## src/rtl/countdown_timer_pkg.sv

```systemverilog
// ============================================================================
//  Module   : countdown_timer_pkg
//  Brief    : Shared state encodings and datapath width for the countdown timer
//  Revision : 1.0 - initial release
// ============================================================================
`default_nettype none

package countdown_timer_pkg;

    localparam int c_TIMER_WIDTH = 16;

    typedef enum logic [2:0] {
        ST_IDLE    = 3'd0,
        ST_LOADED  = 3'd1,
        ST_RUNNING = 3'd2,
        ST_PAUSED  = 3'd3,
        ST_DONE    = 3'd4
    } state_t;

endpackage

`default_nettype wire

```

## src/rtl/binary_to_7Seg.sv

```systemverilog
// ============================================================================
//  Module   : binary_to_7Seg
//  Brief    : Hex nibble to active-high seven-segment pattern, bit order gfedcba
//  Revision : 1.0 - initial release
// ============================================================================
`default_nettype none

module binary_to_7Seg (
    input  logic [3:0] bin,
    output logic [6:0] seg
);

    always_comb begin
        seg = 7'h00;
        case (bin)
            4'h0: seg = 7'h3F;
            4'h1: seg = 7'h06;
            4'h2: seg = 7'h5B;
            4'h3: seg = 7'h4F;
            4'h4: seg = 7'h66;
            4'h5: seg = 7'h6D;
            4'h6: seg = 7'h7D;
            4'h7: seg = 7'h07;
            4'h8: seg = 7'h7F;
            4'h9: seg = 7'h6F;
            4'hA: seg = 7'h77;
            4'hB: seg = 7'h7C;
            4'hC: seg = 7'h39;
            4'hD: seg = 7'h5E;
            4'hE: seg = 7'h79;
            4'hF: seg = 7'h71;
            default: seg = 7'h00;
        endcase
    end

endmodule

`default_nettype wire

```

## src/rtl/countdown_timer.sv

```systemverilog
// ============================================================================
//  Module   : countdown_timer
//  Brief    : Loadable 16-bit down-counter with pause/resume, expiry pulse,
//             optional auto-reload and four seven-segment digit outputs
//  Revision : 1.0 - initial release
// ============================================================================
`default_nettype none

module countdown_timer
    import countdown_timer_pkg::*;
#(
    parameter bit AUTO_RELOAD = 1'b0
) (
    input  logic                     Clkin,
    input  logic                     clear_n,
    input  logic                     load,
    input  logic [c_TIMER_WIDTH-1:0] D,
    input  logic                     start,
    input  logic                     stop,
    input  logic                     Din,
    output logic [c_TIMER_WIDTH-1:0] Q,
    output logic                     busy,
    output logic                     expired,
    output logic                     done,
    output logic [6:0]               num0,
    output logic [6:0]               num1,
    output logic [6:0]               num2,
    output logic [6:0]               num3
);

    state_t                     r_state;
    state_t                     w_state_nxt;
    logic [c_TIMER_WIDTH-1:0]   r_q;
    logic [c_TIMER_WIDTH-1:0]   w_q_nxt;
    logic [c_TIMER_WIDTH-1:0]   r_preset;
    logic [c_TIMER_WIDTH-1:0]   w_preset_nxt;
    logic                       r_done;
    logic                       w_done_nxt;
    logic                       w_go;
    logic [6:0]                 w_seg [4];

    always_ff @(posedge Clkin or negedge clear_n) begin
        if (!clear_n) begin
            r_state  <= ST_IDLE;
            r_q      <= '0;
            r_preset <= '0;
            r_done   <= 1'b0;
        end else begin
            r_state  <= w_state_nxt;
            r_q      <= w_q_nxt;
            r_preset <= w_preset_nxt;
            r_done   <= w_done_nxt;
        end
    end

    // stop outranks start wherever both are asserted together
    assign w_go = start & ~stop;

    always_comb begin
        w_state_nxt  = r_state;
        w_q_nxt      = r_q;
        w_preset_nxt = r_preset;
        w_done_nxt   = 1'b0;
        if (load) begin
            w_q_nxt      = D;
            w_preset_nxt = D;
            w_state_nxt  = ST_LOADED;
        end else begin
            unique case (r_state)
                ST_LOADED, ST_PAUSED: begin
                    if (w_go) begin
                        if (r_q == '0) begin
                            w_state_nxt = ST_DONE;
                            w_done_nxt  = 1'b1;
                        end else begin
                            w_state_nxt = ST_RUNNING;
                        end
                    end
                end
                ST_DONE: begin
                    if (w_go) begin
                        w_q_nxt = r_preset;
                        if (r_preset == '0) begin
                            w_done_nxt = 1'b1;
                        end else begin
                            w_state_nxt = ST_RUNNING;
                        end
                    end
                end
                ST_RUNNING: begin
                    if (stop) begin
                        w_state_nxt = ST_PAUSED;
                    end else if (Din) begin
                        if (r_q > 16'd1) begin
                            w_q_nxt = r_q - 16'd1;
                        end else if (r_q == 16'd1) begin
                            w_done_nxt = 1'b1;
                            if (AUTO_RELOAD) begin
                                w_q_nxt = r_preset;
                            end else begin
                                w_q_nxt     = '0;
                                w_state_nxt = ST_DONE;
                            end
                        end
                    end
                end
                default: begin
                    w_state_nxt = r_state;
                end
            endcase
        end
    end

    assign Q       = r_q;
    assign done    = r_done;
    assign busy    = (r_state == ST_RUNNING);
    assign expired = (r_state == ST_DONE);

    generate
        for (genvar gi = 0; gi < 4; gi++) begin : g_seg
            binary_to_7Seg u_seg (
                .bin (r_q[gi*4 +: 4]),
                .seg (w_seg[gi])
            );
        end
    endgenerate

    assign num0 = w_seg[0];
    assign num1 = w_seg[1];
    assign num2 = w_seg[2];
    assign num3 = w_seg[3];

endmodule

`default_nettype wire

```

## config.mk

```make
export PLATFORM = asap7
export DESIGN_NAME = countdown_timer
export DESIGN_NICKNAME = d
export VERILOG_FILES = /design/src/rtl/countdown_timer_pkg.sv /design/src/rtl/binary_to_7Seg.sv /design/src/rtl/countdown_timer.sv
export SDC_FILE = /design/constraint.sdc
export NUM_CORES = 1
export LEC_CHECK = 0
export ABC_AREA = 1
export BUFFER_PORTS_ARGS = -buffer_cell BUFx4_ASAP7_75t_R
export CORE_MARGIN = 2
export CORE_UTILIZATION = 50
export CORNER = TC
export CTS_BUF_LIST = BUFx8_ASAP7_75t_R
export CTS_CLUSTER_SIZE = 28
export DETAILED_ROUTE_END_ITERATION = 10
export PLACE_DENSITY = 0.84
export SYNTH_ARGS = -nofsm -noshare
export SYNTH_HDL_FRONTEND = slang
export SYNTH_SLANG_ARGS = --single-unit
```

## constraint.sdc

```tcl
# times in ps, capacitances in fF
create_clock -name Clkin -period 370 [get_ports Clkin]
set_input_delay 37 -clock Clkin [delete_from_list [all_inputs] [get_ports Clkin]]
set_output_delay 37 -clock Clkin [all_outputs]
set_load 10 [all_outputs]
```

==> results of run 1 <==
## layout by cell type, fill, tap and decap left out, types with 17 or more instances in the layout
cell type    synthesis  layout
NAND2x1             53      53
BUFx4                0      68
BUFx3               11      17
DFFASRHQNx1         36      36
INVx1               35      36
AO21x1              38      38
NOR2x1              53      53
AND2x2              19      19
OAI21x1             31      31
AO22x1              19      19
AOI21x1             17      17
TIEHIx1              1      36
## registers in the layout, indices dropped and copies added (netlist names)
register / count
r_state: 3
r_preset: 16
Q: 16
done: 1
## final cells by class
cell class                 instances  area share [%]
multi-input combinational        305            52.8
inverter                          40            3.02
timing repair buffer              85            13.9
clock buffer                       6            1.73
clock inverter                     2           0.144
tie                               36            2.59
tap                               72            3.45
sequential                        36            22.4
## worst max-delay path: cells and delay by family (launching register included)
kind | cells | cell delay [ps]
buf+inv | 4 | 98
compound gates | 1 | 35
flops | 1 | 69
simple gates | 3 | 64
## timing repair
action,CTS,global route
setup buffers,0,0
hold buffers,0,0
endpoints found under the setup margin,0,1
resized for setup,0,1
## cell families (layout without fill, tap and decap cells)
kind of cell    count (synthesis)  after routing  synth area share (%)
buf+inv                        69            133                  8.78
xor+xnor                        5              5                  1.60
compound gates                127            127                  28.2
simple gates                  173            173                  34.2
flops                          36             36                  27.2
other cells                     1             36                0.0872
## report_power, final
part | switching (mW) | internal (mW) | leakage, nW
Clock | 0.0389 | 0.0559 | 1.48
Combinational | 0.202 | 0.111 | 35.6
Sequential | 0.0150 | 0.103 | 6.14
## metal layers
layer | up-vias | routed length, µm
M7 | - | 0
M6 | 0 | 0
M5 | 0 | 38
M4 | 47 | 119
M3 | 224 | 519
M2 | 2002 | 391
M1 | 1514 | -
## how the worst max path moves through the flow
| stage | startpoint | end | slack [ps] | cells after the start |
|---|---|---|---|---|
| after floorplan | r_state[0] | Q[10] | 40 | 8 |
| after global placement | Q[0] | Q[13] | 34 | 7 |
| after detailed placement | Q[0] | Q[8] | 25 | 7 |
| after CTS | Q[8] | num2[0] | 3 | 8 |
| after global routing | Q[8] | num2[0] | 7 | 8 |
| final | Q[8] | num2[0] | 18 | 8 |
## through the flow
stage | setup WS [ps] | hold WS (ps)
2_1_floorplan | 40.2 | 15.8
3_3_place_gp | 33.7 | 58.2
3_5_place_dp | 24.8 | 57.8
4_1_cts | 2.87 | 5.75
5_1_grt | 7.29 | 5.77
6_report | 18.1 | 4.42
==> results_dict.tcl, run 1 <==
set metrics [dict create \
    rsz0062_at_grt "false" \
    yosysSeqAreaShare_pct 27.2 \
    reg2regPathDepth 9 \
    nFillCells 507 \
    die_x_um 14.0 \
    clock_path_buffers 2 \
    clk_latency_ps 47 \
    fin_tns_setup_ps 0 \
    cts_max_level 2 \
    synth.top_cell.area_share_pct 27.2 \
    grt_use_m3_pct 13.5 \
    stdcell_count 582 \
    placedCellCount 574 \
    yosys-top-cells-area "DFFASRHQNx1, NAND2x1, NOR2x1" \
    post-route-util_pct 63.0 \
    synthCells 411 \
    min_period_ps 352 \
    ys.flop_type "DFFASRHQNx1" \
    port_buffers 68 \
    wire_per_inst_um 1.84 \
    fin_total_pwr_uw 525 \
    multiInputGateArea_um2 32.1 \
    drive_gt1_share_pct 30.2 \
    path_clk_slew_ps 15 \
    hp-class "input port to asynchronous set/reset pin" \
    initial_core_util_pct 51.9 \
    cts_buffers 5 \
    crit_chain "BUFx3 > INVx2 > NAND2x1 > NAND2x1 > AND3x1 > INVx1 > OA211x2 > BUFx4" \
    leakagePower_nw 43.2 \
    grt_max_degree 37 \
    critPathMaxStageDelay_ps 69 \
    num_vias 3787 \
    cp.arrival_ps 315 \
    max_slew_margin_pct 60.2 \
    ys_warn_count 1 \
    drt_pass1_iterations 4 \
    worstPathRequired_ps 333 \
    cts_tree "done" \
    crit_path_end_kind "output port" \
    cts_root_buf "BUFx8" \
    ys_ff_latch 36 \
    via_per_inst 6.51 \
    rrSetupSlack_ps 24 \
    antenna_cells 0 \
    drtIter0Drc 84 \
    netlist_area_um2 50.2 \
    ir_worst_vdd_v 0.00333 \
    use_m4_pct 2.17 \
    syn-mean-instance-area_um2 0.122 \
    dp_hpwl_um 885 \
    clkSinkCount 36 \
    die-area_um2 196 \
    grt_pass1_vias 3595 \
    power_density_nw_per_um2 8630 \
    crit_path_start_kind "flip-flop" \
    worst_clock_skew_ps 1.95 \
    async_flop_share_pct 100 \
    max_cap_violations 0 \
    top_usage_layer "M2" \
    ant_nets 0 \
    finalMaxSlewViolations 0 \
    use_m2_pct 14.7 \
    grt_pass1_wl_mm 1.73 \
    place_congestion 0.603 \
    final_area_um2 60.8 \
    crit_fanout 7 \
    drc_errors 0 \
    max_freq_ghz 2.84 \
    yosysTopAreaCell "DFFASRHQNx1" \
    regArea_um2 13.6 \
    synth_common_cells "NAND2x1, NOR2x1, AO21x1" \
    die_h_um 14.0 \
    timing.final.crit_share_pct 95.1 \
    io_pins 69 \
    status "completed" \
    place_area_um2 59.6 \
    crit_type "flip-flop to output port" \
    rows 36 \
    ys_types 30 \
    wl_mm 1.07 \
    finalSetupViolCount 0 \
    rr_endpoint "Q[1]" \
    reg2reg_from "Q[0]" \
    hold_viol 0 \
    tightest_slew_ps 127 \
    grt.overflow.total 0 \
    grt_usage_pct 6.59 \
    final_nets 531 \
    critPathSlowestCell "DFFASRHQNx1" \
    synthToLayoutAreaGrowth_pct 21.2 \
    core_area_um2 96.6 \
    cpMostUsedCell "NAND2x1" \
]
No activity file was read; power rests on OpenSTA's default activity.
==> inputs of run 2 (changes only) <==
--- a/config.mk
+++ b/config.mk
@@ -11,9 +11,9 @@
 export CORE_UTILIZATION = 50
 export CORNER = TC
 export CTS_BUF_LIST = BUFx8_ASAP7_75t_R
-export CTS_CLUSTER_SIZE = 28
 export DETAILED_ROUTE_END_ITERATION = 10
 export PLACE_DENSITY = 0.84
+export REMOVE_ABC_BUFFERS = 1
 export SYNTH_ARGS = -nofsm -noshare
 export SYNTH_HDL_FRONTEND = slang
 export SYNTH_SLANG_ARGS = --single-unit
==> constraint.sdc (replaced) <==
# times in ps, capacitances in fF
create_clock -name Clkin -period 420 [get_ports Clkin]
set_input_delay 42 -clock Clkin [delete_from_list [all_inputs] [get_ports Clkin]]
set_output_delay 42 -clock Clkin [all_outputs]
set_load 10 [all_outputs]
==> run 2 against run 1 <==
Sequential share of layout area is 0.22 points higher. Wire length is 4.8% lower. Power is 12% lower. Clock power is 11% lower. Largest power group unchanged.
==> results_dict.tcl, run 2 (synthesis gave the netlist of run 1 again) <==
set metrics [dict create \
    grt_usage_pct 6.33 \
    wl_mm 1.02 \
    tightest_slew_ps 127 \
    worstPathRequired_ps 378 \
    critPathLaunch "Q[8]" \
    min_period_ps 378 \
    ant_nets 0 \
    synthToLayoutAreaGrowth_pct 20.0 \
    crit_path_end_kind "output port" \
    clk_latency_ps 48 \
    crit_path_start_kind "flip-flop" \
    holdBufCountCts 0 \
    cts_setup_buffers 0 \
    hold_viol 0 \
    cp.arrival_ps 336 \
    path_clk_slew_ps 15 \
    most-common-layout-cells "BUFx4, NOR2x1, NAND2x1, AO21x1" \
    grt.overflow.total 0 \
    rrSetupSlack_ps 62 \
    cts_buffers 5 \
    final_nets 524 \
    nFillCells 544 \
    drtIter0Drc 105 \
    dp_slack_ps 67.3 \
    power_density_nw_per_um2 7630 \
    max_slew_margin_pct 60.2 \
    worst_clock_skew_ps 2.84 \
    max_freq_ghz 2.64 \
    via_per_inst 6.62 \
    post-route-util_pct 62.3 \
    reg2regPathDepth 8 \
    stdcell_count 575 \
    grt_pass1_vias 3461 \
    clock_path_buffers 2 \
    final_common_cell "BUFx4" \
    grt_pass1_wl_mm 1.69 \
    cts_resized 0 \
    crit_fanout 8 \
    initial_core_util_pct 51.9 \
    dp_hpwl_um 841 \
    leakagePower_nw 42.5 \
    drc_errors 0 \
    rr_endpoint "Q[11]" \
    fin_total_pwr_uw 459 \
    place_congestion 0.579 \
    drt_pass1_iterations 4 \
    hp-class "input port to asynchronous set/reset pin" \
    num_vias 3805 \
    multiInputGateArea_um2 32.1 \
    fin_tns_setup_ps 0 \
    finalMaxSlewViolations 0 \
    io_pins 69 \
    port_buffers 68 \
    cts_max_level 2 \
    cts_tree "done" \
    die-area_um2 196 \
    crit_type "flip-flop to output port" \
    die_h_um 14.0 \
    core_area_um2 96.6 \
    wire_per_inst_um 1.77 \
    clkSinkCount 36 \
    rsz0062_at_grt "false" \
    finalSetupViolCount 0 \
    cts_root_buf "BUFx8" \
    max_cap_violations 0 \
    ir_worst_vdd_v 0.00283 \
    reg2reg_from "Q[0]" \
    placedCellCount 567 \
    grt_max_degree 40 \
    drive_gt1_share_pct 29.4 \
    rows 36 \
    timing.final.crit_share_pct 90.1 \
    regArea_um2 13.6 \
    antenna_cells 0 \
    die_x_um 14.0 \
    fin_ws_ps 41.5 \
    status "completed" \
]
## run 2: cell count changes in the layout (fill, tap and decap cells not counted), sizes merged
cell / delta
BUF: -7
## run 2: final cells by class
cell class / instances / share of cell area (%)
multi-input cells: 305 / 53.3
flip-flops and latches: 36 / 22.7
repair buffers: 78 / 13.0
well taps: 72 / 3.49
inverters: 40 / 3.03
tie cells: 36 / 2.62
clock buffers: 6 / 1.74
clock inverters: 2 / 0.194
## run 2: through the flow
step                      hold slack [ps]  cell area, µm²
final                                4.91            60.2
after detailed placement             63.5            59.0
after CTS                            12.2            60.2
after floorplan                      20.8            49.1
after global placement               62.7            59.0
after global routing                 11.6            60.2
## run 2: worst max-delay path, stage by stage (launching register included)
cell         delay [ps]
DFFASRHQNx1          90
INVx1                44
NAND2x1              20
NAND2x1              17
AND3x1               34
INVx1                10
OA211x2              34
BUFx4                36
## run 2: worst max path at each step
| stage | endpoint | cells after the start |
|---|---|---|
| after floorplan | Q[13] | 8 |
| after global placement | Q[10] | 8 |
| after detailed placement | Q[11] | 8 |
| after CTS | num2[0] | 7 |
| after global routing | num2[0] | 7 |
| final | num2[0] | 7 |
## run 2: report_power, final
group / total (mW) / switching, mW / internal, mW
clock network: 0.0848 / 0.0352 / 0.0496
registers: 0.107 / 0.0164 / 0.0904
logic: 0.268 / 0.173 / 0.0952
## run 2: metal layers
layer,up-vias,GRT usage (%),wire (µm)
M5,0,1.50,32
M7,-,0,0
M6,0,0,0
M3,234,13.0,498
M1,1500,-,-
M2,2033,14.5,379
M4,38,1.65,106
==> inputs of run 3 (changes only) <==
--- a/config.mk
+++ b/config.mk
@@ -5,14 +5,13 @@
 export SDC_FILE = /design/constraint.sdc
 export NUM_CORES = 1
 export LEC_CHECK = 0
-export ABC_AREA = 1
 export BUFFER_PORTS_ARGS = -buffer_cell BUFx4_ASAP7_75t_R
 export CORE_MARGIN = 2
 export CORE_UTILIZATION = 50
 export CORNER = TC
 export CTS_BUF_LIST = BUFx8_ASAP7_75t_R
 export DETAILED_ROUTE_END_ITERATION = 10
-export PLACE_DENSITY = 0.84
+export PLACE_DENSITY = 0.85
 export REMOVE_ABC_BUFFERS = 1
 export SYNTH_ARGS = -nofsm -noshare
 export SYNTH_HDL_FRONTEND = slang
==> run 3 against run 2 <==
Via count shrank 4.2%. Core utilization grew 1.0 points. Fmax grew 2.8%. Critical path type unchanged. Critical endpoint is now num3[3]. Highest routed layer unchanged.
==> results_dict.tcl, run 3 <==
set metrics [dict create \
    status "completed" \
    m4_length_um 133 \
    fin_total_pwr_uw 483 \
    worstPathRequired_ps 378 \
    final_common_cell "BUFx4" \
    die-area_um2 178 \
    cts_max_level 2 \
    async_flop_share_pct 100 \
    ir_worst_vdd_v 0.00332 \
    tightest_slew_ps 110 \
    num_vias 3647 \
    min_period_ps 368 \
    die_h_um 13.4 \
    drt-m2-wl_um 352 \
    dp_slack_ps 61.8 \
    netlist_area_um2 43.8 \
    clkSinkCount 36 \
    power_frac_clock_pct 17.8 \
    leakagePower_nw 39.6 \
    crit_type "flip-flop to output port" \
    wl_m3_um 517 \
    p_sw_uw 233 \
    yosys-top-cells-area "DFFASRHQNx1, AO21x1, OA21x2" \
    finalSetupViolCount 0 \
    die_x_um 13.4 \
    most-common-layout-cells "BUFx4, AO21x1, DFFASRHQNx1, TIEHIx1, INVx1" \
    via_per_inst 7.17 \
    cts_tree "done" \
    port_buffers 68 \
    grt_max_degree 40 \
    cts_setup_buffers 0 \
    drt_pass1_iterations 4 \
    cts_buffers 5 \
    antenna_cells 0 \
    ant_nets 0 \
    swShare_pct 48.2 \
    hp-class "input port to asynchronous set/reset pin" \
    synthCells 346 \
    max_slew_margin_pct 65.7 \
    cts_root_buf "BUFx8" \
    ys_ff_latch 36 \
    wl_mm 1.03 \
    max_cap_violations 0 \
    path_clk_slew_ps 15 \
    placedCellCount 501 \
    synthToLayoutAreaGrowth_pct 23.5 \
    stdcell_count 509 \
    grt_usage_pct 6.76 \
    crit_fanout 11 \
    initial_core_util_pct 51.3 \
    ys_types 36 \
    final_area_um2 54.0 \
    holdBufCountCts 0 \
    fin_ws_ps 51.8 \
    place_congestion 0.599 \
    place_area_um2 52.9 \
    hold_viol 0 \
    crit_path_end_kind "output port" \
    max_freq_ghz 2.72 \
    drc_errors 0 \
    comb_power_share_pct 59.7 \
    rsz0062_at_grt "false" \
    yosysTopAreaCell "DFFASRHQNx1" \
    finalMaxSlewViolations 0 \
    synth.most_common_cell "AO21x1" \
    core_area_um2 85.3 \
    clk_latency_ps 47 \
    final_nets 462 \
    grt_pass1_vias 3314 \
    worst_clock_skew_ps 2.12 \
    crit_path_start_kind "flip-flop" \
    rows 34 \
    drtIter0Drc 113 \
    fin_tns_setup_ps 0 \
    grt.overflow.total 0 \
    ys_warn_count 1 \
    synth.top_cell.area_share_pct 31.2 \
    yosysSeqAreaShare_pct 31.2 \
    power_density_nw_per_um2 8940 \
    power.internal_uw 250 \
    dp_hpwl_um 815 \
    drive_gt1_share_pct 33.6 \
    wire_per_inst_um 2.02 \
    synth_common_cells "AO21x1, DFFASRHQNx1, INVx1" \
    grt_pass1_wl_mm 1.63 \
    clock_path_buffers 2 \
    syn-mean-instance-area_um2 0.127 \
    io_pins 69 \
    nFillCells 493 \
    power_frac_seq_pct 22.5 \
    cp.arrival_ps 326 \
    cts_resized 0 \
    ys.flop_type "DFFASRHQNx1" \
    timing.final.crit_share_pct 87.7 \
]
## run 3: area by class of cell
class	instances	area, µm²	area share, %
multi-input combinational	250	26.4	48.8
tap	68	1.98	3.67
clock inverter	2	0.131	0.243
inverter	34	1.55	2.86
clock buffer	6	1.05	1.94
tie	36	1.57	2.91
timing repair buffer	77	7.73	14.3
sequential	36	13.6	25.3
## run 3: layer usage
metal / vias up / global-route usage [%] / part of all wire, %
M4: 50 / 2.68 / 13
M3: 280 / 13.8 / 50
M5: 0 / 1.36 / 2.7
M1: 1380 / - / -
M7: - / 0 / 0
M2: 1937 / 14.8 / 34
M6: 0 / 0 / 0
## run 3: logic make-up (layout without fill, tap and decap cells)
| family | Yosys count | in the layout | synth area share, % |
|---|---|---|---|
| buffers and inverters | 59 | 119 | 8.46 |
| flip-flops | 36 | 36 | 31.2 |
| adder cells (fa/ha/maj) | 3 | 3 | 0.899 |
| XOR/XNOR | 5 | 5 | 1.83 |
| other | 1 | 36 | 0.0999 |
| AND/OR/NAND/NOR | 107 | 107 | 23.5 |
| AO/OA/AOI/OAI | 135 | 135 | 34.1 |
## run 3: final timing paths
kind	start	to	slack, ps	cells past startpoint
max reg2reg	r_state[2]	Q[10]	59	7
min	clear_n	r_preset[9]	10	1
min reg2reg	r_preset[0]	r_preset[0]	59	1
max	Q[13]	num3[3]	52	5
min in group Clkin	D[3]	r_preset[3]	23	2
max in group asynchronous	clear_n	Q[1]	387	1
## run 3: worst max-delay path, stage by stage, from the launching register on
cell,delay [ps]
DFFASRHQNx1,97
INVx1,54
OR3x1,47
AND3x1,21
AO21x1,22
BUFx4,35
## run 3: through the flow
| stage | utilization (%) | hold slack [ps] |
|---|---|---|
| after global routing | 63.4 | 10.1 |
| final | 63.4 | 10.2 |
| after global placement | 62.0 | 60.1 |
| after floorplan | - | 20.8 |
| after detailed placement | 62.0 | 59.4 |
| after CTS | 63.4 | 10.6 |
## run 3: power groups by stage
stage	Combinational, mW	Clock (mW)	Sequential (mW)
floorplan	0.206	0	0.118
detailed placement	0.289	0	0.111
CTS	0.289	0.0868	0.109
global route	0.298	0.0896	0.110
finish	0.288	0.0860	0.109
global placement	0.287	0	0.110
